Note: the PDK is modified. The flow below ran on ASAP7 with modified .lib files, in which the cells' delays, pin capacitances and power were randomly rescaled. The results are therefore not those of the original ASAP7. The other PDK files (.lef, .gds, wire RC) are unchanged.

--- src/rtl/uart_trx.sv ---
// UART transmitter and receiver sharing one clock but otherwise independent.
// TX serialises start/data/parity/stop bits from a handshaked input word.
// RX synchronises the line, samples mid-bit, and reports data plus error flags.
module uart_trx #(
  parameter int unsigned CLKS_PER_BIT = 16,
  parameter int unsigned DATA_BITS    = 8,
  parameter int unsigned PARITY       = 0,
  parameter int unsigned STOP_BITS    = 1
) (
  input  logic                 clk,
  input  logic                 rst,
  input  logic [DATA_BITS-1:0] tx_data,
  input  logic                 tx_valid,
  output logic                 tx_ready,
  output logic                 tx,
  input  logic                 rx,
  output logic [DATA_BITS-1:0] rx_data,
  output logic                 rx_valid,
  output logic                 rx_parity_err,
  output logic                 rx_frame_err
);

  // Counter must reach the longest stop period (two bit times).
  localparam int unsigned CW = $clog2(2 * CLKS_PER_BIT);
  localparam int unsigned IW = $clog2(DATA_BITS);

  localparam logic [CW-1:0] BitLast  = CW'(CLKS_PER_BIT - 1);
  localparam logic [CW-1:0] HalfLast = CW'(CLKS_PER_BIT / 2 - 1);
  localparam logic [CW-1:0] StopLast = CW'(STOP_BITS * CLKS_PER_BIT - 1);
  localparam logic [IW-1:0] IdxLast  = IW'(DATA_BITS - 1);
  localparam bit            HasParity = (PARITY != 0);
  localparam bit            OddParity = (PARITY == 2);

  // ---------------------------------------------------------------------------
  // Transmitter
  // ---------------------------------------------------------------------------
  typedef enum logic [2:0] {TxIdle, TxStart, TxData, TxPar, TxStop} tx_state_e;

  tx_state_e            tx_state_q;
  logic [CW-1:0]        tx_cnt_q;
  logic [IW-1:0]        tx_idx_q;
  logic [DATA_BITS-1:0] tx_shift_q;
  logic                 tx_par_q;

  // TX FSM: every bit holds for a full bit time; tx and tx_ready are registered.
  always_ff @(posedge clk or negedge rst) begin
    if (!rst) begin
      tx_state_q <= TxIdle;
      tx_cnt_q   <= '0;
      tx_idx_q   <= '0;
      tx_shift_q <= '0;
      tx_par_q   <= 1'b0;
      tx         <= 1'b1;
      tx_ready   <= 1'b1;
    end else begin
      unique case (tx_state_q)
        TxIdle: begin
          if (tx_valid) begin
            tx_shift_q <= tx_data;
            tx_par_q   <= (^tx_data) ^ OddParity;
            tx_cnt_q   <= '0;
            tx         <= 1'b0;
            tx_ready   <= 1'b0;
            tx_state_q <= TxStart;
          end
        end
        TxStart: begin
          if (tx_cnt_q == BitLast) begin
            tx_cnt_q   <= '0;
            tx_idx_q   <= '0;
            tx         <= tx_shift_q[0];
            tx_state_q <= TxData;
          end else begin
            tx_cnt_q <= tx_cnt_q + 1'b1;
          end
        end
        TxData: begin
          if (tx_cnt_q == BitLast) begin
            tx_cnt_q <= '0;
            if (tx_idx_q == IdxLast) begin
              if (HasParity) begin
                tx         <= tx_par_q;
                tx_state_q <= TxPar;
              end else begin
                tx         <= 1'b1;
                tx_state_q <= TxStop;
              end
            end else begin
              tx_idx_q   <= tx_idx_q + 1'b1;
              tx_shift_q <= tx_shift_q >> 1;
              tx         <= tx_shift_q[1];
            end
          end else begin
            tx_cnt_q <= tx_cnt_q + 1'b1;
          end
        end
        TxPar: begin
          if (tx_cnt_q == BitLast) begin
            tx_cnt_q   <= '0;
            tx         <= 1'b1;
            tx_state_q <= TxStop;
          end else begin
            tx_cnt_q <= tx_cnt_q + 1'b1;
          end
        end
        TxStop: begin
          if (tx_cnt_q == StopLast) begin
            tx_cnt_q   <= '0;
            tx_ready   <= 1'b1;
            tx_state_q <= TxIdle;
          end else begin
            tx_cnt_q <= tx_cnt_q + 1'b1;
          end
        end
        default: begin
          tx         <= 1'b1;
          tx_ready   <= 1'b1;
          tx_state_q <= TxIdle;
        end
      endcase
    end
  end

  // ---------------------------------------------------------------------------
  // Receiver
  // ---------------------------------------------------------------------------
  typedef enum logic [2:0] {
    RxIdle, RxStart, RxData, RxPar, RxStop, RxWaitHigh
  } rx_state_e;

  logic                 rx_meta_q;
  logic                 rx_sync_q;
  rx_state_e            rx_state_q;
  logic [CW-1:0]        rx_cnt_q;
  logic [IW-1:0]        rx_idx_q;
  logic [DATA_BITS-1:0] rx_shift_q;
  logic                 rx_par_q;

  // Two-flop synchroniser; resets to the idle (high) line level.
  always_ff @(posedge clk or negedge rst) begin
    if (!rst) begin
      rx_meta_q <= 1'b1;
      rx_sync_q <= 1'b1;
    end else begin
      rx_meta_q <= rx;
      rx_sync_q <= rx_meta_q;
    end
  end

  // RX FSM: half-bit start qualification, then one mid-bit sample per bit.
  always_ff @(posedge clk or negedge rst) begin
    if (!rst) begin
      rx_state_q    <= RxIdle;
      rx_cnt_q      <= '0;
      rx_idx_q      <= '0;
      rx_shift_q    <= '0;
      rx_par_q      <= 1'b0;
      rx_data       <= '0;
      rx_valid      <= 1'b0;
      rx_parity_err <= 1'b0;
      rx_frame_err  <= 1'b0;
    end else begin
      rx_valid <= 1'b0;
      unique case (rx_state_q)
        RxIdle: begin
          if (!rx_sync_q) begin
            rx_cnt_q   <= '0;
            rx_state_q <= RxStart;
          end
        end
        RxStart: begin
          if (rx_cnt_q == HalfLast) begin
            rx_cnt_q   <= '0;
            rx_idx_q   <= '0;
            // Line back high at mid start bit: treat as a glitch.
            rx_state_q <= rx_sync_q ? RxIdle : RxData;
          end else begin
            rx_cnt_q <= rx_cnt_q + 1'b1;
          end
        end
        RxData: begin
          if (rx_cnt_q == BitLast) begin
            rx_cnt_q   <= '0;
            rx_shift_q <= {rx_sync_q, rx_shift_q[DATA_BITS-1:1]};
            if (rx_idx_q == IdxLast) begin
              rx_state_q <= HasParity ? RxPar : RxStop;
            end else begin
              rx_idx_q <= rx_idx_q + 1'b1;
            end
          end else begin
            rx_cnt_q <= rx_cnt_q + 1'b1;
          end
        end
        RxPar: begin
          if (rx_cnt_q == BitLast) begin
            rx_cnt_q   <= '0;
            rx_par_q   <= rx_sync_q;
            rx_state_q <= RxStop;
          end else begin
            rx_cnt_q <= rx_cnt_q + 1'b1;
          end
        end
        RxStop: begin
          if (rx_cnt_q == BitLast) begin
            rx_cnt_q      <= '0;
            rx_data       <= rx_shift_q;
            rx_valid      <= 1'b1;
            rx_parity_err <= HasParity && (((^rx_shift_q) ^ OddParity) != rx_par_q);
            rx_frame_err  <= !rx_sync_q;
            // A low stop bit may be a break; wait for the line to recover.
            rx_state_q    <= rx_sync_q ? RxIdle : RxWaitHigh;
          end else begin
            rx_cnt_q <= rx_cnt_q + 1'b1;
          end
        end
        RxWaitHigh: begin
          if (rx_sync_q) begin
            rx_state_q <= RxIdle;
          end
        end
        default: begin
          rx_state_q <= RxIdle;
        end
      endcase
    end
  end

endmodule

--- config.mk ---
export PLATFORM = asap7
export DESIGN_NAME = uart_trx
export DESIGN_NICKNAME = d
export VERILOG_FILES = /design/src/rtl/uart_trx.sv
export SDC_FILE = /design/constraint.sdc
export NUM_CORES = 1
export LEC_CHECK = 0
export ABC_AREA = 1
export BUFFER_PORTS_ARGS = -buffer_cell BUFx4_ASAP7_75t_R
export CORE_ASPECT_RATIO = 2
export CORE_MARGIN = 1.5
export CORE_UTILIZATION = 45
export CORNER = TC
export DETAILED_ROUTE_END_ITERATION = 6
export GPL_TIMING_DRIVEN = 0
export PLACE_DENSITY = 0.74
export SLEW_MARGIN = 15
export SYNTH_ARGS = -nofsm -noshare
export SYNTH_HDL_FRONTEND = slang
export SYNTH_SLANG_ARGS = --single-unit
export TC_NLDM_LIB_FILES = /design/modified/asap7sc7p5t_AO_RVT_TT_nldm_211120.lib /design/modified/asap7sc7p5t_INVBUF_RVT_TT_nldm_220122.lib /design/modified/asap7sc7p5t_OA_RVT_TT_nldm_211120.lib /design/modified/asap7sc7p5t_SIMPLE_RVT_TT_nldm_211120.lib /design/modified/asap7sc7p5t_SEQ_RVT_TT_nldm_220123.lib
export TNS_END_PERCENT = 20
--- constraint.sdc ---
# times in ps, capacitances in fF
create_clock -name clk -period 220 [get_ports clk]
set_clock_uncertainty 15 [all_clocks]
set_input_delay 0 -clock clk [delete_from_list [all_inputs] [get_ports clk]]
set_output_delay 0 -clock clk [all_outputs]
set_load 2 [all_outputs]
--- asap7_excerpts/config.mk ---
# Excerpt of asap7/config.mk
# The design's config.mk overrides what is set with ?=.
export DONT_USE_CELLS          = *x1p*_ASAP7* *xp*_ASAP7*
export DONT_USE_CELLS          += SDF* ICG*
export PLACE_DENSITY ?= 0.60
export MIN_ROUTING_LAYER       ?= M2
export MIN_CLK_ROUTING_LAYER   ?= M4
export MAX_ROUTING_LAYER       ?= M7
--- asap7_excerpts/tech.lef ---
# Excerpt of asap7/lef/asap7_tech_1x_201209.lef
LAYER M1
  TYPE ROUTING ;
  DIRECTION VERTICAL ;
  PITCH 0.036 ;
  WIDTH 0.018 ;
END M1
LAYER M2
  TYPE ROUTING ;
  DIRECTION HORIZONTAL ;
  WIDTH 0.018 ;
  PITCH 0.045 0.036 ;
END M2
LAYER M3
  TYPE ROUTING ;
  DIRECTION VERTICAL ;
  PITCH 0.036 ;
  WIDTH 0.018 ;
END M3
LAYER M4
  TYPE ROUTING ;
  DIRECTION HORIZONTAL ;
  PITCH 0.048 ;
  WIDTH 0.024 ;
END M4
LAYER M5
  TYPE ROUTING ;
  DIRECTION VERTICAL ;
  PITCH 0.048 ;
  WIDTH 0.024 ;
END M5
LAYER M6
  TYPE ROUTING ;
  DIRECTION HORIZONTAL ;
  PITCH 0.064 ;
  WIDTH 0.032 ;
END M6
LAYER M7
  TYPE ROUTING ;
  DIRECTION VERTICAL ;
  PITCH 0.064 ;
  WIDTH 0.032 ;
  TYPE ROUTING ;
  DIRECTION VERTICAL ;
END M7
# Excerpt of asap7/lef/asap7sc7p5t_28_R_1x_220121a.lef
SITE asap7sc7p5t
  CLASS CORE ;
  SIZE 0.054 BY 0.270 ;
END asap7sc7p5t
--- asap7_excerpts/setRC.tcl ---
# Excerpt of asap7/setRC.tcl
# kohm/um and fF/um, for estimates until the routed wires are extracted.
set_layer_rc -layer M2 -resistance 4.62311E-02 -capacitance 1.84542E-01
set_layer_rc -layer M3 -resistance 3.63251E-02 -capacitance 1.53955E-01
set_layer_rc -layer M4 -resistance 2.03083E-02 -capacitance 1.89434E-01
set_layer_rc -layer M5 -resistance 1.93005E-02 -capacitance 1.71593E-01
set_layer_rc -layer M6 -resistance 1.18619E-02 -capacitance 1.76146E-01
set_layer_rc -layer M7 -resistance 1.25311E-02 -capacitance 1.47030E-01
set_wire_rc -signal -resistance 3.23151E-02 -capacitance 1.73323E-01
set_wire_rc -clock -resistance 5.13971E-02 -capacitance 1.44549E-01
--- asap7_excerpts/modified/cells.lib ---
/* modified .lib: these are not the original PDK's values */
/* An excerpt, not the whole library; the values are the modified ones that the flow read. It holds,
   for a selection of cell families, the type with the most total area after synthesis of the first
   run. Some cells of the worst setup path after synthesis of the first run are included. Some of
   that path's arcs have their delay table, with only the index points near the path's slews and
   loads. Of an arc's conditions, only those that set its delay on the path are kept. The other
   tables are samples, cut to their first index points. Units and nominal conditions, the same in
   each file, are given once. Other cells, attributes and tables are omitted. */
/* /design/modified/asap7sc7p5t_AO_RVT_TT_nldm_211120.lib (modified) */
library (asap7sc7p5t_AO_RVT_TT_nldm_211120) {
  delay_model : table_lookup;
  capacitive_load_unit (1,ff);
  leakage_power_unit : "1pW";
  time_unit : "1ps";
  voltage_unit : "1V";
  input_threshold_pct_fall : 50;
  input_threshold_pct_rise : 50;
  nom_voltage : 0.7;
  output_threshold_pct_fall : 50;
  output_threshold_pct_rise : 50;
  slew_lower_threshold_pct_fall : 10;
  slew_lower_threshold_pct_rise : 10;
  slew_upper_threshold_pct_fall : 90;
  slew_upper_threshold_pct_rise : 90;
  lu_table_template (delay_template_7x7_x1) {
    variable_1 : input_net_transition;
    variable_2 : total_output_net_capacitance;
  }
  power_lut_template (power_template_7x7_x1) {
    variable_1 : input_transition_time;
    variable_2 : total_output_net_capacitance;
  }
  cell (AO21x1_ASAP7_75t_R) {
    area : 0.08748;
    leakage_power () {
      value : 172.293;
    }
    pin (Y) {
      direction : output;
      function : "(A1 * A2) + (B)";
      internal_power () {
        related_pin : "B";
        when : "(!A1 * !A2)";
        rise_power (power_template_7x7_x1) {
          index_1 ("5, 10, 20");
          index_2 ("0.72, 1.44, 2.88");
          values ( \
            "0.0697397, 0.0725369, 0.074827", \
            "0.0668693, 0.0695085, 0.0718828", \
            "0.0640568, 0.0662812, 0.0692774" \
          );
        }
      }
    }
    pin (A1) {
      direction : input;
      capacitance : 0.594947;
    }
    pin (A2) {
      direction : input;
      capacitance : 0.609921;
    }
    pin (B) {
      direction : input;
      capacitance : 0.610689;
    }
  }
  cell (AOI21x1_ASAP7_75t_R) {
    area : 0.11664;
    pin (Y) {
      direction : output;
      function : "(!A1 * !B) + (!A2 * !B)";
      timing () {
        related_pin : "B";
        timing_sense : negative_unate;
        timing_type : combinational;
        when : "(A1 * !A2)";
        cell_fall (delay_template_7x7_x1) {
          index_1 ("20, 40");
          index_2 ("2.88, 5.76, 11.52");
          values ( \
            "11.2553, 15.934, 25.1222", \
            "15.0534, 20.654, 29.8683" \
          );
        }
      }
    }
    pin (A1) {
      direction : input;
      capacitance : 1.1904;
    }
    pin (A2) {
      direction : input;
      capacitance : 1.03072;
    }
    pin (B) {
      direction : input;
      capacitance : 1.21378;
    }
  }
}
/* /design/modified/asap7sc7p5t_INVBUF_RVT_TT_nldm_220122.lib (modified) */
library (asap7sc7p5t_INVBUF_RVT_TT_nldm_211120) {
  lu_table_template (delay_template_7x7_x1) {
    variable_1 : input_net_transition;
    variable_2 : total_output_net_capacitance;
  }
  cell (BUFx12f_ASAP7_75t_R) {
    area : 0.26244;
    leakage_power () {
      value : 1186.89;
    }
    pin (Y) {
      direction : output;
      function : "A";
      timing () {
        related_pin : "A";
        timing_sense : positive_unate;
        timing_type : combinational;
        cell_rise (delay_template_7x7_x1) {
          index_1 ("20, 40, 80");
          index_2 ("5.76, 11.52");
          values ( \
            "17.1649, 19.3525", \
            "21.3027, 23.547", \
            "26.99, 29.3279" \
          );
        }
      }
    }
    pin (A) {
      direction : input;
      capacitance : 2.15545;
    }
  }
  cell (INVx1_ASAP7_75t_R) {
    area : 0.04374;
    leakage_power () {
      value : 76.2266;
    }
    pin (Y) {
      direction : output;
      function : "!A";
    }
    pin (A) {
      direction : input;
      capacitance : 0.712917;
    }
  }
  cell (INVx8_ASAP7_75t_R) {
    area : 0.1458;
    pin (Y) {
      direction : output;
      function : "!A";
      timing () {
        related_pin : "A";
        timing_sense : negative_unate;
        timing_type : combinational;
        cell_fall (delay_template_7x7_x1) {
          index_1 ("10, 20");
          index_2 ("5.76, 11.52");
          values ( \
            "7.17926, 9.61357", \
            "9.35023, 12.5269" \
          );
        }
      }
    }
    pin (A) {
      direction : input;
      capacitance : 5.30216;
    }
  }
}
/* /design/modified/asap7sc7p5t_OA_RVT_TT_nldm_211120.lib (modified) */
library (asap7sc7p5t_OA_RVT_TT_nldm_211120) {
  lu_table_template (delay_template_7x7_x1) {
    variable_1 : input_net_transition;
    variable_2 : total_output_net_capacitance;
  }
  power_lut_template (power_template_7x7_x1) {
    variable_1 : input_transition_time;
    variable_2 : total_output_net_capacitance;
  }
  cell (OAI21x1_ASAP7_75t_R) {
    area : 0.11664;
    leakage_power () {
      value : 173.705;
    }
    pin (Y) {
      direction : output;
      function : "(!A1 * !A2) + (!B)";
      timing () {
        related_pin : "A2";
        timing_sense : negative_unate;
        timing_type : combinational;
        cell_rise (delay_template_7x7_x1) {
          index_1 ("5, 10, 20");
          index_2 ("2.88, 5.76, 11.52");
          values ( \
            "13.3456, 21.2657, 37.094", \
            "14.3301, 22.2709, 38.0957", \
            "16.2278, 24.1756, 39.9763" \
          );
        }
      }
      internal_power () {
        related_pin : "B";
        when : "(!A1 * A2)";
        rise_power (power_template_7x7_x1) {
          index_1 ("5, 10");
          index_2 ("0.72, 1.44");
          values ( \
            "0.231211, 0.233694", \
            "0.224476, 0.228974" \
          );
        }
      }
    }
    pin (A1) {
      direction : input;
      capacitance : 1.33488;
    }
    pin (A2) {
      direction : input;
      capacitance : 1.143;
    }
    pin (B) {
      direction : input;
      capacitance : 1.50083;
    }
  }
}
/* /design/modified/asap7sc7p5t_SIMPLE_RVT_TT_nldm_211120.lib (modified) */
library (asap7sc7p5t_SIMPLE_RVT_TT_nldm_211120) {
  lu_table_template (delay_template_7x7_x1) {
    variable_1 : input_net_transition;
    variable_2 : total_output_net_capacitance;
  }
  cell (AND2x2_ASAP7_75t_R) {
    area : 0.08748;
    leakage_power () {
      value : 335.521;
    }
    pin (Y) {
      direction : output;
      function : "(A * B)";
      timing () {
        related_pin : "A";
        timing_sense : positive_unate;
        timing_type : combinational;
        cell_rise (delay_template_7x7_x1) {
          index_1 ("5, 10");
          index_2 ("1.44, 2.88");
          values ( \
            "15.5011, 18.3594", \
            "16.4673, 19.3171" \
          );
        }
      }
    }
    pin (A) {
      direction : input;
      capacitance : 0.642824;
    }
    pin (B) {
      direction : input;
      capacitance : 0.700008;
    }
  }
  cell (NAND2x1_ASAP7_75t_R) {
    area : 0.08748;
    leakage_power () {
      value : 125.905;
    }
    pin (Y) {
      direction : output;
      function : "(!A) + (!B)";
    }
    pin (A) {
      direction : input;
      capacitance : 1.02979;
    }
    pin (B) {
      direction : input;
      capacitance : 1.02994;
    }
  }
  cell (NAND3x2_ASAP7_75t_R) {
    area : 0.2916;
    pin (Y) {
      direction : output;
      function : "(!A) + (!B) + (!C)";
      timing () {
        related_pin : "A";
        timing_sense : negative_unate;
        timing_type : combinational;
        cell_rise (delay_template_7x7_x1) {
          index_1 ("5, 10, 20");
          index_2 ("5.76, 11.52, 23.04");
          values ( \
            "13.2753, 21.3778, 37.2044", \
            "14.4782, 22.5914, 38.4879", \
            "16.9019, 25.0971, 41.0386" \
          );
        }
      }
    }
    pin (A) {
      direction : input;
      capacitance : 2.74959;
    }
    pin (B) {
      direction : input;
      capacitance : 2.68774;
    }
    pin (C) {
      direction : input;
      capacitance : 2.48006;
    }
  }
  cell (NOR2x1_ASAP7_75t_R) {
    area : 0.08748;
    leakage_power () {
      value : 187.103;
    }
    pin (Y) {
      direction : output;
      function : "(!A * !B)";
      timing () {
        related_pin : "A";
        timing_sense : negative_unate;
        timing_type : combinational;
        cell_rise (delay_template_7x7_x1) {
          index_1 ("5, 10, 20");
          index_2 ("0.72, 1.44, 2.88");
          values ( \
            "7.78677, 10.1407, 14.778", \
            "9.04829, 11.4208, 16.0822", \
            "11.0512, 13.6912, 18.3776" \
          );
        }
      }
    }
    pin (A) {
      direction : input;
      capacitance : 1.29175;
    }
    pin (B) {
      direction : input;
      capacitance : 1.31216;
    }
  }
  cell (TIEHIx1_ASAP7_75t_R) {
    area : 0.04374;
    leakage_power () {
      value : 2.06933;
    }
    pin (H) {
      direction : output;
      function : "1";
    }
  }
  cell (XOR2x2_ASAP7_75t_R) {
    area : 0.16038;
    leakage_power () {
      value : 378.086;
    }
    pin (Y) {
      direction : output;
      function : "(A * !B) + (!A * B)";
      timing () {
        related_pin : "A";
        timing_sense : positive_unate;
        timing_type : combinational;
        when : "!B";
        cell_rise (delay_template_7x7_x1) {
          index_1 ("5, 10");
          index_2 ("1.44, 2.88, 5.76");
          values ( \
            "11.8706, 13.8838, 17.3341", \
            "12.4923, 14.5041, 17.9543" \
          );
        }
      }
    }
    pin (A) {
      direction : input;
      capacitance : 1.07738;
    }
    pin (B) {
      direction : input;
      capacitance : 1.13728;
    }
  }
}
/* /design/modified/asap7sc7p5t_SEQ_RVT_TT_nldm_220123.lib (modified) */
library (asap7sc7p5t_SEQ_RVT_TT_nldm_220123) {
  lu_table_template (delay_template_7x7) {
    variable_1 : input_net_transition;
    variable_2 : total_output_net_capacitance;
  }
  power_lut_template (passive_power_template_7x1) {
    variable_1 : input_transition_time;
  }
  cell (DFFASRHQNx1_ASAP7_75t_R) {
    area : 0.37908;
    leakage_power () {
      value : 427.061;
    }
    pin (QN) {
      direction : output;
      function : "IQN";
      timing () {
        related_pin : "CLK";
        timing_sense : non_unate;
        timing_type : rising_edge;
        cell_rise (delay_template_7x7) {
          index_1 ("5, 10");
          index_2 ("1.44, 2.88, 5.76");
          values ( \
            "45.7428, 52.6513, 64.078", \
            "47.1384, 54.0516, 65.4791" \
          );
        }
      }
    }
    pin (CLK) {
      direction : input;
      capacitance : 0.536963;
      internal_power () {
        when : "(!D * !RESETN * !SETN * !QN)";
        rise_power (passive_power_template_7x1) {
          index_1 ("5, 10");
          values ( \
            "0.259004, 0.256185" \
          );
        }
      }
    }
    pin (D) {
      direction : input;
      capacitance : 0.651548;
    }
    pin (RESETN) {
      direction : input;
      capacitance : 0.858156;
    }
    pin (SETN) {
      direction : input;
      capacitance : 1.25216;
    }
    ff (IQN,IQNN) {
      clear : "!SETN";
      clocked_on : "CLK";
      next_state : "!D";
      preset : "!RESETN";
    }
  }
}
Results with the modified .lib:
======== Cells and area after synthesis of the first run, for the excerpt's cell types ========
instances and area
  library cell      count  total area (sq um)
  DFFASRHQNx1       52     19.712
  AO21x1            49     4.287
  OAI21x1           30     3.499
  NOR2x1            33     2.887
  NAND2x1           29     2.537
  INVx1             43     1.881
  AOI21x1           16     1.866
  AND2x2            9      0.787
  BUFx12f           2      0.525
  XOR2x2            2      0.321
  NAND3x2           1      0.292
  INVx8             1      0.146
  TIEHIx1           1      0.044
  other types (22)  50     5.949
  total             318    44.731

======== Slew, load and delay along the worst setup path after synthesis of the first run ========
No wires, ideal clock.
start of the path
  kind .................................... reg-to-reg
  launch clock arrival .................... 0.0 ps
arcs
  library cell  timing arc  edges       input transition (ps)  output load (fF)  arc delay (ps)
  DFFASRHQNx1   CLK->QN     rise->rise  0.0                    2.16              47.8
  BUFx12f       A->Y        rise->rise  26.6                   9.94              20.1
  INVx8         A->Y        rise->fall  11.2                   4.39              6.8
  NAND3x2       A->Y        fall->rise  6.6                    6.26              14.4
  AOI21x1       B->Y        rise->fall  28.2                   3.03              13.1
  OAI21x1       A2->Y       fall->rise  18.6                   9.92              35.3
  AO21x1        B->Y        rise->rise  64.9                   1.11              18.1
  BUFx6f        A->Y        rise->rise  9.5                    8.60              17.7
  AO21x2        A1->Y       rise->rise  14.3                   0.65              13.3
at the end point
  arrival ................................. 186.5 ps
  data required time ...................... 190.2 ps
  slack ................................... 3.7 ps

Results with the modified .lib:
==> impl_results.md, run 1 <==
- Critical path class: register to register
- DR WL M3: approximately 440 µm
- HP Class: input pin to asynchronous set/reset pin
- Crit path DAT: 239 ps
- Post-Syn Area per Cell: approximately 0.14 µm²
- Final setup vio count: 0
- Post-synth top area cell: DFFASRHQNx1
- Slew @ Worst Pin: roughly 250 ps
- Crit path max-delay family: flip-flops
- Switching share of power: 50.7%
- Final Hold Fails: 1
- Num CTS Buffers: 5
- Final HPWL DP: 557 µm
- Vias in the first global route: 3096
- Area Overhead vs Synth: 28.5%
- Leakage: 62.2 nW
- Worst VDD drop: 6390 µV
- Outcome: complete, but fails checks
- Fmax: 4660 MHz
- Fin nets: 458
- Starting Density: around 46%
- Routed len/inst: about 1.4 µm
- Max cap viols: 0
- CP Launch Type: register
- Root Buffer: BUFx4
- Routed vias/inst: 5.42
- Later-pin clock latency in the skew report: 52 ps
- Post-Layout Inst Area: approximately 57 µm²
- First-pass GRT wire length: between 1000 and 1500 µm
- RePlAce Congestion: 0.484
- Chip Width: around 10 µm
- Max FO, Critical Path: 10
- Remaining Overflow, GRT: 0
- Mapped Cells: around 320
- Number of port buffers: 23
- DRT Pass-1 Iters: 2
- Pwr dens: ~21000 mW/mm²
- Synth area leaders: DFFASRHQNx1 44%, AO21x1 9.6%, OAI21x1 7.8%
- Most used cell, CP: NAND2x2
- Total Die Area: 172 µm²
- M2 wire length: 253 µm
- Worst path max stage delay: 69 ps
- Fillers: roughly 550
- Die Y: 17.1 µm
- Fin Hold WS: -0.409 ps
- CTS tree: done
- Worst setup margin: 5.43 ps
- WP data required: 244 ps
- NetSw: 0.603 mW
- Comb pwr share: approximately three fifths
- Final Cycle Share: a little over nine tenths
- Largest net degree at the start of global routing: 53
- Post-Route WL: 742 µm
- Slew Viols, Final: 0
- Synth Cell Area: roughly 45 µm²
- Final Core Density: 59.4%
- Clock Pin Slew Worst Setup and Hold Paths: 30 ps
- Slowest library cell on the worst path: DFFASRHQNx1
- Ports: 25
- Failing checks: negative hold slack
- Share of cells above drive strength 1: between 20% and 30%
- FF+latch count, synth: 52
- Fin crit period: 215 ps
- Pre-CTS WS: -11.8 ps
- Clock Tree Buf Depth: 2
- Sequential share of the synthesized area: 44.1%
- Yosys warns: 1
- Row cnt: 51
- Slew headroom: 21.6%
- RSZ-0062 raised after global routing: no
- Crit path buffers/inverters: 2
- DRT antenna net count: 0
- Clock network power share: 13.6%
- Seq pwr share: 27.6%
- DRC: 0
- Routed length on M4: 26 µm
- P_int: 0.585 mW
- Area after DPL: ~52 µm²
- Detailed-route via count: 2978
- CTS sink cnt: 52
- Top cell type's share of synthesized area: 44.1%
- Antenna cells: 0
- Tot GR Track Use: 5.68%
- Core area: 96.7 µm²
- Synth unique cells: 35
- CP Capture Type: register
- CTS H-tree lvls: 2
- 1st-iter DRT viols: 35
- Cell Chain, Critical Path: AND2x4, NAND2x2, INVx3, NAND2x2, BUFx6f, AO21x1
==> kinds of logic (layout without fill, tap and decap cells) <==
| kind of cell | count (synthesis) | count (layout) | share of synthesized area [%] |
|---|---|---|---|
| AO/OA/AOI/OAI | 110 | 110 | 25.7 |
| XOR/XNOR | 3 | 3 | 1.08 |
| buffers and inverters | 61 | 139 | 8.64 |
| flip-flops | 52 | 52 | 44.1 |
| other | 2 | 53 | 0.196 |
| AND/OR/NAND/NOR | 90 | 90 | 20.3 |
==> sequential cells by signal, summed over array words and instances (netlist names) <==
signal / count
rx_meta_q: 1
rx_shift_q: 8
rx_cnt_q: 5
tx_cnt_q: 5
tx_shift_q: 8
rx_sync_q: 1
rx_state_q: 3
rx_data: 8
tx_idx_q: 3
tx: 1
rx_frame_err: 1
tx_ready: 1
rx_valid: 1
rx_idx_q: 3
tx_state_q: 3
==> layout make-up <==
| class | count | area, µm² | area share, % |
|---|---|---|---|
| Timing Repair Buffer | 69 | 6.01 | 10.5 |
| Sequential cell | 52 | 19.7 | 34.3 |
| Multi-Input combinational cell | 203 | 21.3 | 37.1 |
| Clock inverter | 3 | 0.525 | 0.913 |
| Clock buffer | 5 | 0.510 | 0.888 |
| Tap cell | 102 | 2.97 | 5.18 |
| Buffer | 11 | 1.55 | 2.69 |
| Inverter | 50 | 2.51 | 4.36 |
| Timing Repair inverter | 1 | 0.0583 | 0.101 |
| Tie cell | 53 | 2.32 | 4.03 |
==> cells in the mapped netlist, drive strengths merged <==
cell type and n:
AND2 9, BUF 11, NOR2 33, AND3 3, AND4 1, AO22 1
TIELO 1, NAND2 32, AO21 50, AOI21 16, OAI21 30, TIEHI 1
NAND3 12, XNOR2 1, DFFASRHQN 52, AOI22 1, AOI211 1, AO31 1
XOR2 2, OA21 9, OAI22 1, INV 50
==> path summary, 6_finish.rpt <==
| kind | endpoint | depth (start not counted) | slack [ps] | from |
|---|---|---|---|---|
| max | rx_data[3] | 6 | 5 | rx_state_q[1] |
| min | tx_shift_q[0] | 3 | -0.4 | rst |
| max reg2reg | rx_data[3] | 6 | 5 | rx_state_q[1] |
| min reg2reg | rx_sync_q | 1 | 23 | rx_meta_q |
| max in group asynchronous | rx_sync_q | 3 | 95 | rst |
| min in group clk | tx_shift_q[0] | 7 | 2 | tx_data[0] |
==> worst min-delay path: stages <==
cell	delay, ps
BUFx2	11
BUFx4	18
BUFx2	76
==> cells in the final DEF, fill, tap and decap left out, types with 2 or more instances in the layout <==
master / netlist / final
BUFx6f: 1 / 6
DFFASRHQNx1: 52 / 52
BUFx3: 1 / 13
INVx1: 43 / 40
BUFx12f: 2 / 2
OAI21x1: 30 / 30
INVx5: 0 / 2
AOI21x1: 16 / 16
OA21x2: 9 / 9
AND3x1: 2 / 2
AND2x2: 9 / 8
BUFx2: 3 / 35
BUFx4: 0 / 28
NAND2x2: 3 / 6
INVx3: 1 / 4
XOR2x2: 2 / 2
AO21x1: 49 / 49
NOR2x1: 33 / 33
TIEHIx1: 1 / 52
INVx2: 4 / 5
NAND2x1: 29 / 26
NAND3x1: 11 / 11
==> metrics by stage <==
stage	std cells	TNS (ps)	hold slack, ps	total power, mW
floorplan	369	0	-36.6	0.904
global placement	494	-77.9	-4.07	0.970
detailed placement	494	-113	-4.01	0.979
CTS	538	0	0.747	1.17
global route	549	0	1.73	1.24
finish	549	0	-0.409	1.19
==> routing by layer <==
metal | global-route usage (%) | up-vias | share of wire, %
M1 | - | 1224 | -
M2 | 10.1 | 1643 | 34
M3 | 14.0 | 92 | 59
M4 | 1.12 | 19 | 3.5
M5 | 1.86 | 0 | 3.0
M6 | 0 | 0 | 0
M7 | 0 | - | 0
==> timing repair <==
item	CTS	global route
pin swaps	4	2
resized for setup	7	7
cloned	0	1
endpoints found under the hold margin	69	1
hold buffers	32	1
setup buffers	4	9
setup endpoints to repair	26	27
==> power by group through the flow <==
stage | Clock (mW) | Sequential, mW | Combinational (mW)
after floorplan | 0 | 0.330 | 0.575
after global placement | 0 | 0.334 | 0.636
after detailed placement | 0 | 0.336 | 0.643
after CTS | 0.166 | 0.329 | 0.671
after global routing | 0.172 | 0.332 | 0.732
final | 0.162 | 0.328 | 0.698
(Power assumes the default switching activity.)
==> inputs of run 2 (changes only) <==
--- a/config.mk
+++ b/config.mk
@@ -9,11 +9,12 @@
 export BUFFER_PORTS_ARGS = -buffer_cell BUFx4_ASAP7_75t_R
 export CORE_ASPECT_RATIO = 2
 export CORE_MARGIN = 1.5
-export CORE_UTILIZATION = 45
+export CORE_UTILIZATION = 44
 export CORNER = TC
+export CTS_CLUSTER_SIZE = 28
 export DETAILED_ROUTE_END_ITERATION = 6
 export GPL_TIMING_DRIVEN = 0
-export PLACE_DENSITY = 0.74
+export PLACE_DENSITY = 0.73
 export SLEW_MARGIN = 15
 export SYNTH_ARGS = -nofsm -noshare
 export SYNTH_HDL_FRONTEND = slang
Results with the modified .lib:
==> impl_results.md, run 2 (synthesis results as in run 1) <==
- CTS sink cnt: 52 (unchanged)
- Max cap viols: 0 (unchanged)
- Routed vias/inst: 5.43 (about the same)
- Vias in the first global route: 2998 (-3.2%)
- Row cnt: 52 (+2.0%)
- Num CTS Buffers: 5 (unchanged)
- Slew @ Worst Pin: 233 ps (-18.0 ps)
- Worst setup margin: 4.76 ps (-0.669 ps)
- Core area: 99.3 µm² (+2.7%)
- Critical path class: register to register
- CTS H-tree lvls: 2 (unchanged)
- Max FO, Critical Path: 10 (unchanged)
- Outcome: finished clean
- Detailed-route via count: 2952 (-0.87%)
- Clock Pin Slew Worst Setup and Hold Paths: 26 ps (-3 ps)
- Post-Layout Inst Area: 56.8 µm² (-1.1%)
- Starting Density: 45.0% (-1.2 points)
- Total Die Area: 175 µm² (+1.7%)
- Fin crit period: 215 ps (+0.669 ps)
- Final Cycle Share: 97.8% (+0.30 points)
- Fin Hold WS: 4.33 ps (+4.74 ps)
- Final Core Density: 57.2% (-2.2 points)
- WP data required: 243 ps (about the same)
- Slew headroom: 27.2% (+5.6 points)
- Fmax: 4650 MHz (-0.31%)
- Chip Width: 10.1 µm (+0.80%)
- Later-pin clock latency in the skew report: 51 ps (about the same)
- Area after DPL: 52.3 µm² (+0.11%)
- Fillers: 528 (-3.5%)
- Pwr dens: 21000 mW/mm² (+1.7%)
- Worst VDD drop: 6150 µV (-3.8%)
- Leakage: 60.6 nW (-2.6%)
- Tot GR Track Use: 5.82% (+0.14 points)
- HP Class: input pin to register
- Final cell count without fillers: 544 (-0.91%)
- Most frequent cells in the layout: 52 x DFFASRHQNx1, 52 x TIEHIx1, 49 x AO21x1, 41 x INVx1, 35 x BUFx2
- DRT antenna net count: 0 (unchanged)
- Area Overhead vs Synth: 27.1%
- Crit path DAT: 238 ps (about the same)
- DRT Pass-1 Iters: 2 (unchanged)
- Remaining Overflow, GRT: 0 (unchanged)
- Dpl cells: 496 (+0.40%)
- CTS tree: done
- Fin nets: 451 (-1.5%)
- RSZ-0062 raised after global routing: yes
- Final Hold Fails: 0 (-1)
- Final HPWL DP: 586 µm (+5.1%)
- Routed len/inst: 1.44 µm (+6.9%)
- Number of port buffers: 23 (unchanged)
- Largest regs: rx_data (8), rx_shift_q (8), tx_shift_q (8)
- First-pass GRT wire length: 1330 µm (+2.5%)
- Clock Tree Buf Depth: 2 (unchanged)
- Slew Viols, Final: 0 (unchanged)
- Die Y: 17.3 µm (+0.94%)
- DRC: 0 (unchanged)
- Ports: 25 (unchanged)
- Antenna cells: 0 (unchanged)
- CP Launch Type: register
- Largest net degree at the start of global routing: 53 (unchanged)
- Pre-CTS WS: -10.8 ps (+0.998 ps)
- Share of cells above drive strength 1: 28.0% (-1.1 points)
- Post-Route WL: 786 µm (+5.9%)
- 1st-iter DRT viols: 44 (+26%)
- CP Capture Type: register
- Root Buffer: BUFx4
- Final setup vio count: 0 (unchanged)
- RePlAce Congestion: 0.548 (+13%)
-- run 2: critical path: stages (launching register included) --
cell and delay [ps]:
DFFASRHQNx1 63, NOR2x1 18, AND4x1 27, BUFx6f 20, NAND2x2 20, BUFx6f 25
INVx1 9
-- run 2: layer usage --
layer,GRT usage [%],wire [µm],share of wire (%)
M5,2.10,29,3.7
M4,1.16,32,4.1
M2,10.0,234,30
M6,0,0,0
M3,14.4,488,62
M7,0,0,0
-- run 2: area by class of cell --
class / instances / area, µm² / area share [%]
Multi-Input combinational cell: 203 / 21.4 / 37.6
Sequential cell: 52 / 19.7 / 34.7
Timing Repair Buffer: 63 / 5.37 / 9.44
Tap cell: 104 / 3.03 / 5.33
Inverter: 50 / 2.49 / 4.39
Tie cell: 53 / 2.32 / 4.08
Buffer: 11 / 1.57 / 2.77
Clock buffer: 7 / 0.933 / 1.64
Clock inverter: 1 / 0.0583 / 0.103
-- run 2: timing repair --
action,4_1_cts,5_1_grt
pin swaps,4,2
setup buffers,4,3
gates resized for setup,8,7
hold endpoints to repair,70,0
setup endpoints to repair,28,26
hold buffers,33,0
-- run 2: metrics by stage --
stage	setup TNS [ps]	total power, mW
final	0	1.19
after global routing	-2.99	1.24
after global placement	-91.0	0.971
after detailed placement	-123	0.979
after floorplan	0	0.904
after CTS	-0.435	1.18
-- run 2: power breakdown --
part / internal, mW / switching [mW]
logic: 0.249 / 0.442
registers: 0.281 / 0.0491
clock network: 0.0744 / 0.0988
-- run 2: final timing paths --
| path | slack (ps) | depth (start not counted) | to | startpoint |
|---|---|---|---|---|
| worst min-delay path | 4 | 7 | tx_shift_q[2] | tx_data[2] |
| worst min register to register | 25 | 1 | rx_sync_q | rx_meta_q |
| worst max register to register | 5 | 6 | rx_valid | rx_cnt_q[0] |
| worst max-delay path | 5 | 6 | rx_valid | rx_cnt_q[0] |
| min in group asynchronous | 10 | 3 | rx_data[4] | rst |
| max in group asynchronous | 90 | 3 | tx_ready | rst |
==> inputs of run 3 (changes only) <==
--- a/config.mk
+++ b/config.mk
@@ -9,12 +9,12 @@
 export BUFFER_PORTS_ARGS = -buffer_cell BUFx4_ASAP7_75t_R
 export CORE_ASPECT_RATIO = 2
 export CORE_MARGIN = 1.5
-export CORE_UTILIZATION = 44
+export CORE_UTILIZATION = 51
 export CORNER = TC
 export CTS_CLUSTER_SIZE = 28
 export DETAILED_ROUTE_END_ITERATION = 6
 export GPL_TIMING_DRIVEN = 0
-export PLACE_DENSITY = 0.73
+export PLACE_DENSITY = 0.81
 export SLEW_MARGIN = 15
 export SYNTH_ARGS = -nofsm -noshare
 export SYNTH_HDL_FRONTEND = slang
Results with the modified .lib:
==> impl_results.md, run 3 (synthesis results as in run 1) <==
- Outcome: complete, but fails checks
- Failing checks: negative setup slack
- Final setup vio count: 1 (+1)
- Remaining Overflow, GRT: 0 (unchanged)
- Comb pwr share: 59.3% (+1.4 points)
- Die Y: 16.2 µm (-5.9%)
- Post-Layout Inst Area: 56.0 µm² (-1.5%)
- HP Class: input pin to register
- CP Capture Type: register
- Max cap viols: 0 (unchanged)
- Routed vias/inst: 5.61 (+3.3%)
- Max FO, Critical Path: 9 (-1)
- Ports: 25 (unchanged)
- RePlAce Congestion: 0.557 (+1.6%)
- Clock Pin Slew Worst Setup and Hold Paths: 26 ps (about the same)
- Dpl cells: 488 (-1.6%)
- Core area: 85.4 µm² (-14%)
- Seq pwr share: 28.6% (+1.0 points)
- Detailed-route via count: 2983 (+1.1%)
- DRT antenna net count: 0 (unchanged)
- Num CTS Buffers: 5 (unchanged)
- Number of port buffers: 23 (unchanged)
- Post-Route WL: 763 µm (-2.9%)
- Clock network power share: 12.1% (-2.4 points)
- NetSw: 0.585 mW (-0.95%)
- 1st-iter DRT viols: 29 (-34%)
- Root Buffer: BUFx4
- RSZ-0062 raised after global routing: yes
- Pre-CTS WS: -11.0 ps (-0.233 ps)
- Fin crit period: 220 ps (+5.06 ps)
- Routed len/inst: 1.43 µm (-0.74%)
- Final HPWL DP: 587 µm (+0.15%)
- Switching share of power: 50.9% (+1.5 points)
- Starting Density: 52.4% (+7.4 points)
- Slew headroom: 29.3% (+2.1 points)
- Area Overhead vs Synth: 25.1%
- CTS tree: done
- Critical path class: register to register
- Slew Viols, Final: 0 (unchanged)
- Share of cells above drive strength 1: 27.1% (-0.89 points)
- Largest regs: rx_data (8), rx_shift_q (8), tx_shift_q (8)
- Final Cycle Share: 100% (+2.3 points)
- Final Hold Fails: 0 (unchanged)
- Antenna cells: 0 (unchanged)
- Row cnt: 48 (-7.7%)
- Crit path DAT: 242 ps (+4 ps)
- CTS sink cnt: 52 (unchanged)
- Clock Tree Buf Depth: 2 (unchanged)
- Worst VDD drop: 5430 µV (-12%)
- DRT Pass-1 Iters: 2 (unchanged)
- CP Launch Type: register
- First-pass GRT wire length: 1310 µm (-1.4%)
- Leakage: 59.1 nW (-2.4%)
- WP data required: 242 ps (about the same)
- CTS H-tree lvls: 2 (unchanged)
- Area after DPL: 52.1 µm² (-0.45%)
- Fillers: 454 (-14%)
- Most frequent cells in the layout: 52 x DFFASRHQNx1, 52 x TIEHIx1, 49 x AO21x1, 41 x INVx1, 35 x BUFx2
- Total Power: 1.15 mW (-3.8%)
- Tot GR Track Use: 6.49% (+0.67 points)
- P_int: 0.565 mW (-6.6%)
- Pwr dens: 20500 mW/mm² (-2.3%)
- Vias in the first global route: 3020 (+0.73%)
- Largest net degree at the start of global routing: 53 (unchanged)
- Worst setup margin: -0.297 ps (-5.06 ps)
- Later-pin clock latency in the skew report: 50 ps (about the same)
- Fmax: 4540 MHz (-2.3%)
- Slew @ Worst Pin: 226 ps (-6.77 ps)
- Final cell count without fillers: 532 (-2.2%)
- DRC: 0 (unchanged)
- Fin nets: 448 (-0.67%)
- Final Core Density: 65.6% (+8.3 points)
- Chip Width: 9.62 µm (-5.0%)
- Total Die Area: 156 µm² (-11%)
run 3: cell types whose count changed in the layout (fill, tap and decap cells not counted), sizes merged:
cell,previous run,this run
BUF,81,76
INV,51,52
run 3: stage by stage:
step	hold slack, ps	TNS, ps
floorplan	-36.6	0
global placement	-4.01	-74.7
detailed placement	-4.01	-89.0
CTS	4.43	-3.36
global route	5.18	-14.4
finish	5.47	-0.297
run 3: power by group through the flow:
stage	Clock, mW	Sequential (mW)	Combinational [mW]
after floorplan	0	0.330	0.575
after global routing	0.149	0.332	0.714
after detailed placement	0	0.335	0.643
after global placement	0	0.334	0.637
after CTS	0.141	0.328	0.674
final	0.139	0.328	0.682
run 3: per-layer routing:
metal | vias up | wire length [µm] | track usage (%)
M3 | 101 | 484 | 16.7
M5 | 0 | 25 | 2.07
M2 | 1653 | 218 | 10.5
M4 | 26 | 35 | 1.45
M7 | - | 0 | 0
M6 | 0 | 0 | 0
M1 | 1203 | - | -
run 3: final timing paths:
path,from,to,slack (ps),depth (start not counted)
setup / recovery,tx_state_q[1],tx,-0.3,9
hold / removal,tx_data[4],tx_shift_q[4],5,7
setup reg to reg,tx_state_q[1],tx,-0.3,9
hold reg to reg,rx_meta_q,rx_sync_q,24,1
max in group asynchronous,rst,rx_meta_q,95,3
min in group asynchronous,rst,tx_state_q[2],13,3
run 3: layout make-up:
class	count	area, µm²	area share (%)
multi-input cells	203	21.3	38.1
flip-flops and latches	52	19.7	35.2
repair buffers	60	5.10	9.12
well taps	96	2.80	5.00
plain buffers	11	1.57	2.81
tie cells	53	2.32	4.14
clock buffers	5	0.510	0.912
inverters	50	2.51	4.48
clock inverters	2	0.146	0.260
run 3: critical path, cell delays in order, from the launching register on:
cell	delay [ps]
DFFASRHQNx1	57
BUFx12f	22
INVx8	8
NAND3x2	11
INVx5	17
OA21x2	18
BUFx6f	20
INVx4	12
AO21x1	15
NAND2x1	7
run 3: what timing repair did:
item                                    4_1_cts  5_1_grt
endpoints found under the setup margin       28       27
gates resized for setup                       7        8
setup buffers                                 4        0
hold endpoints to repair                     70        0
hold buffers                                 33        0
pin swaps                                     6        1
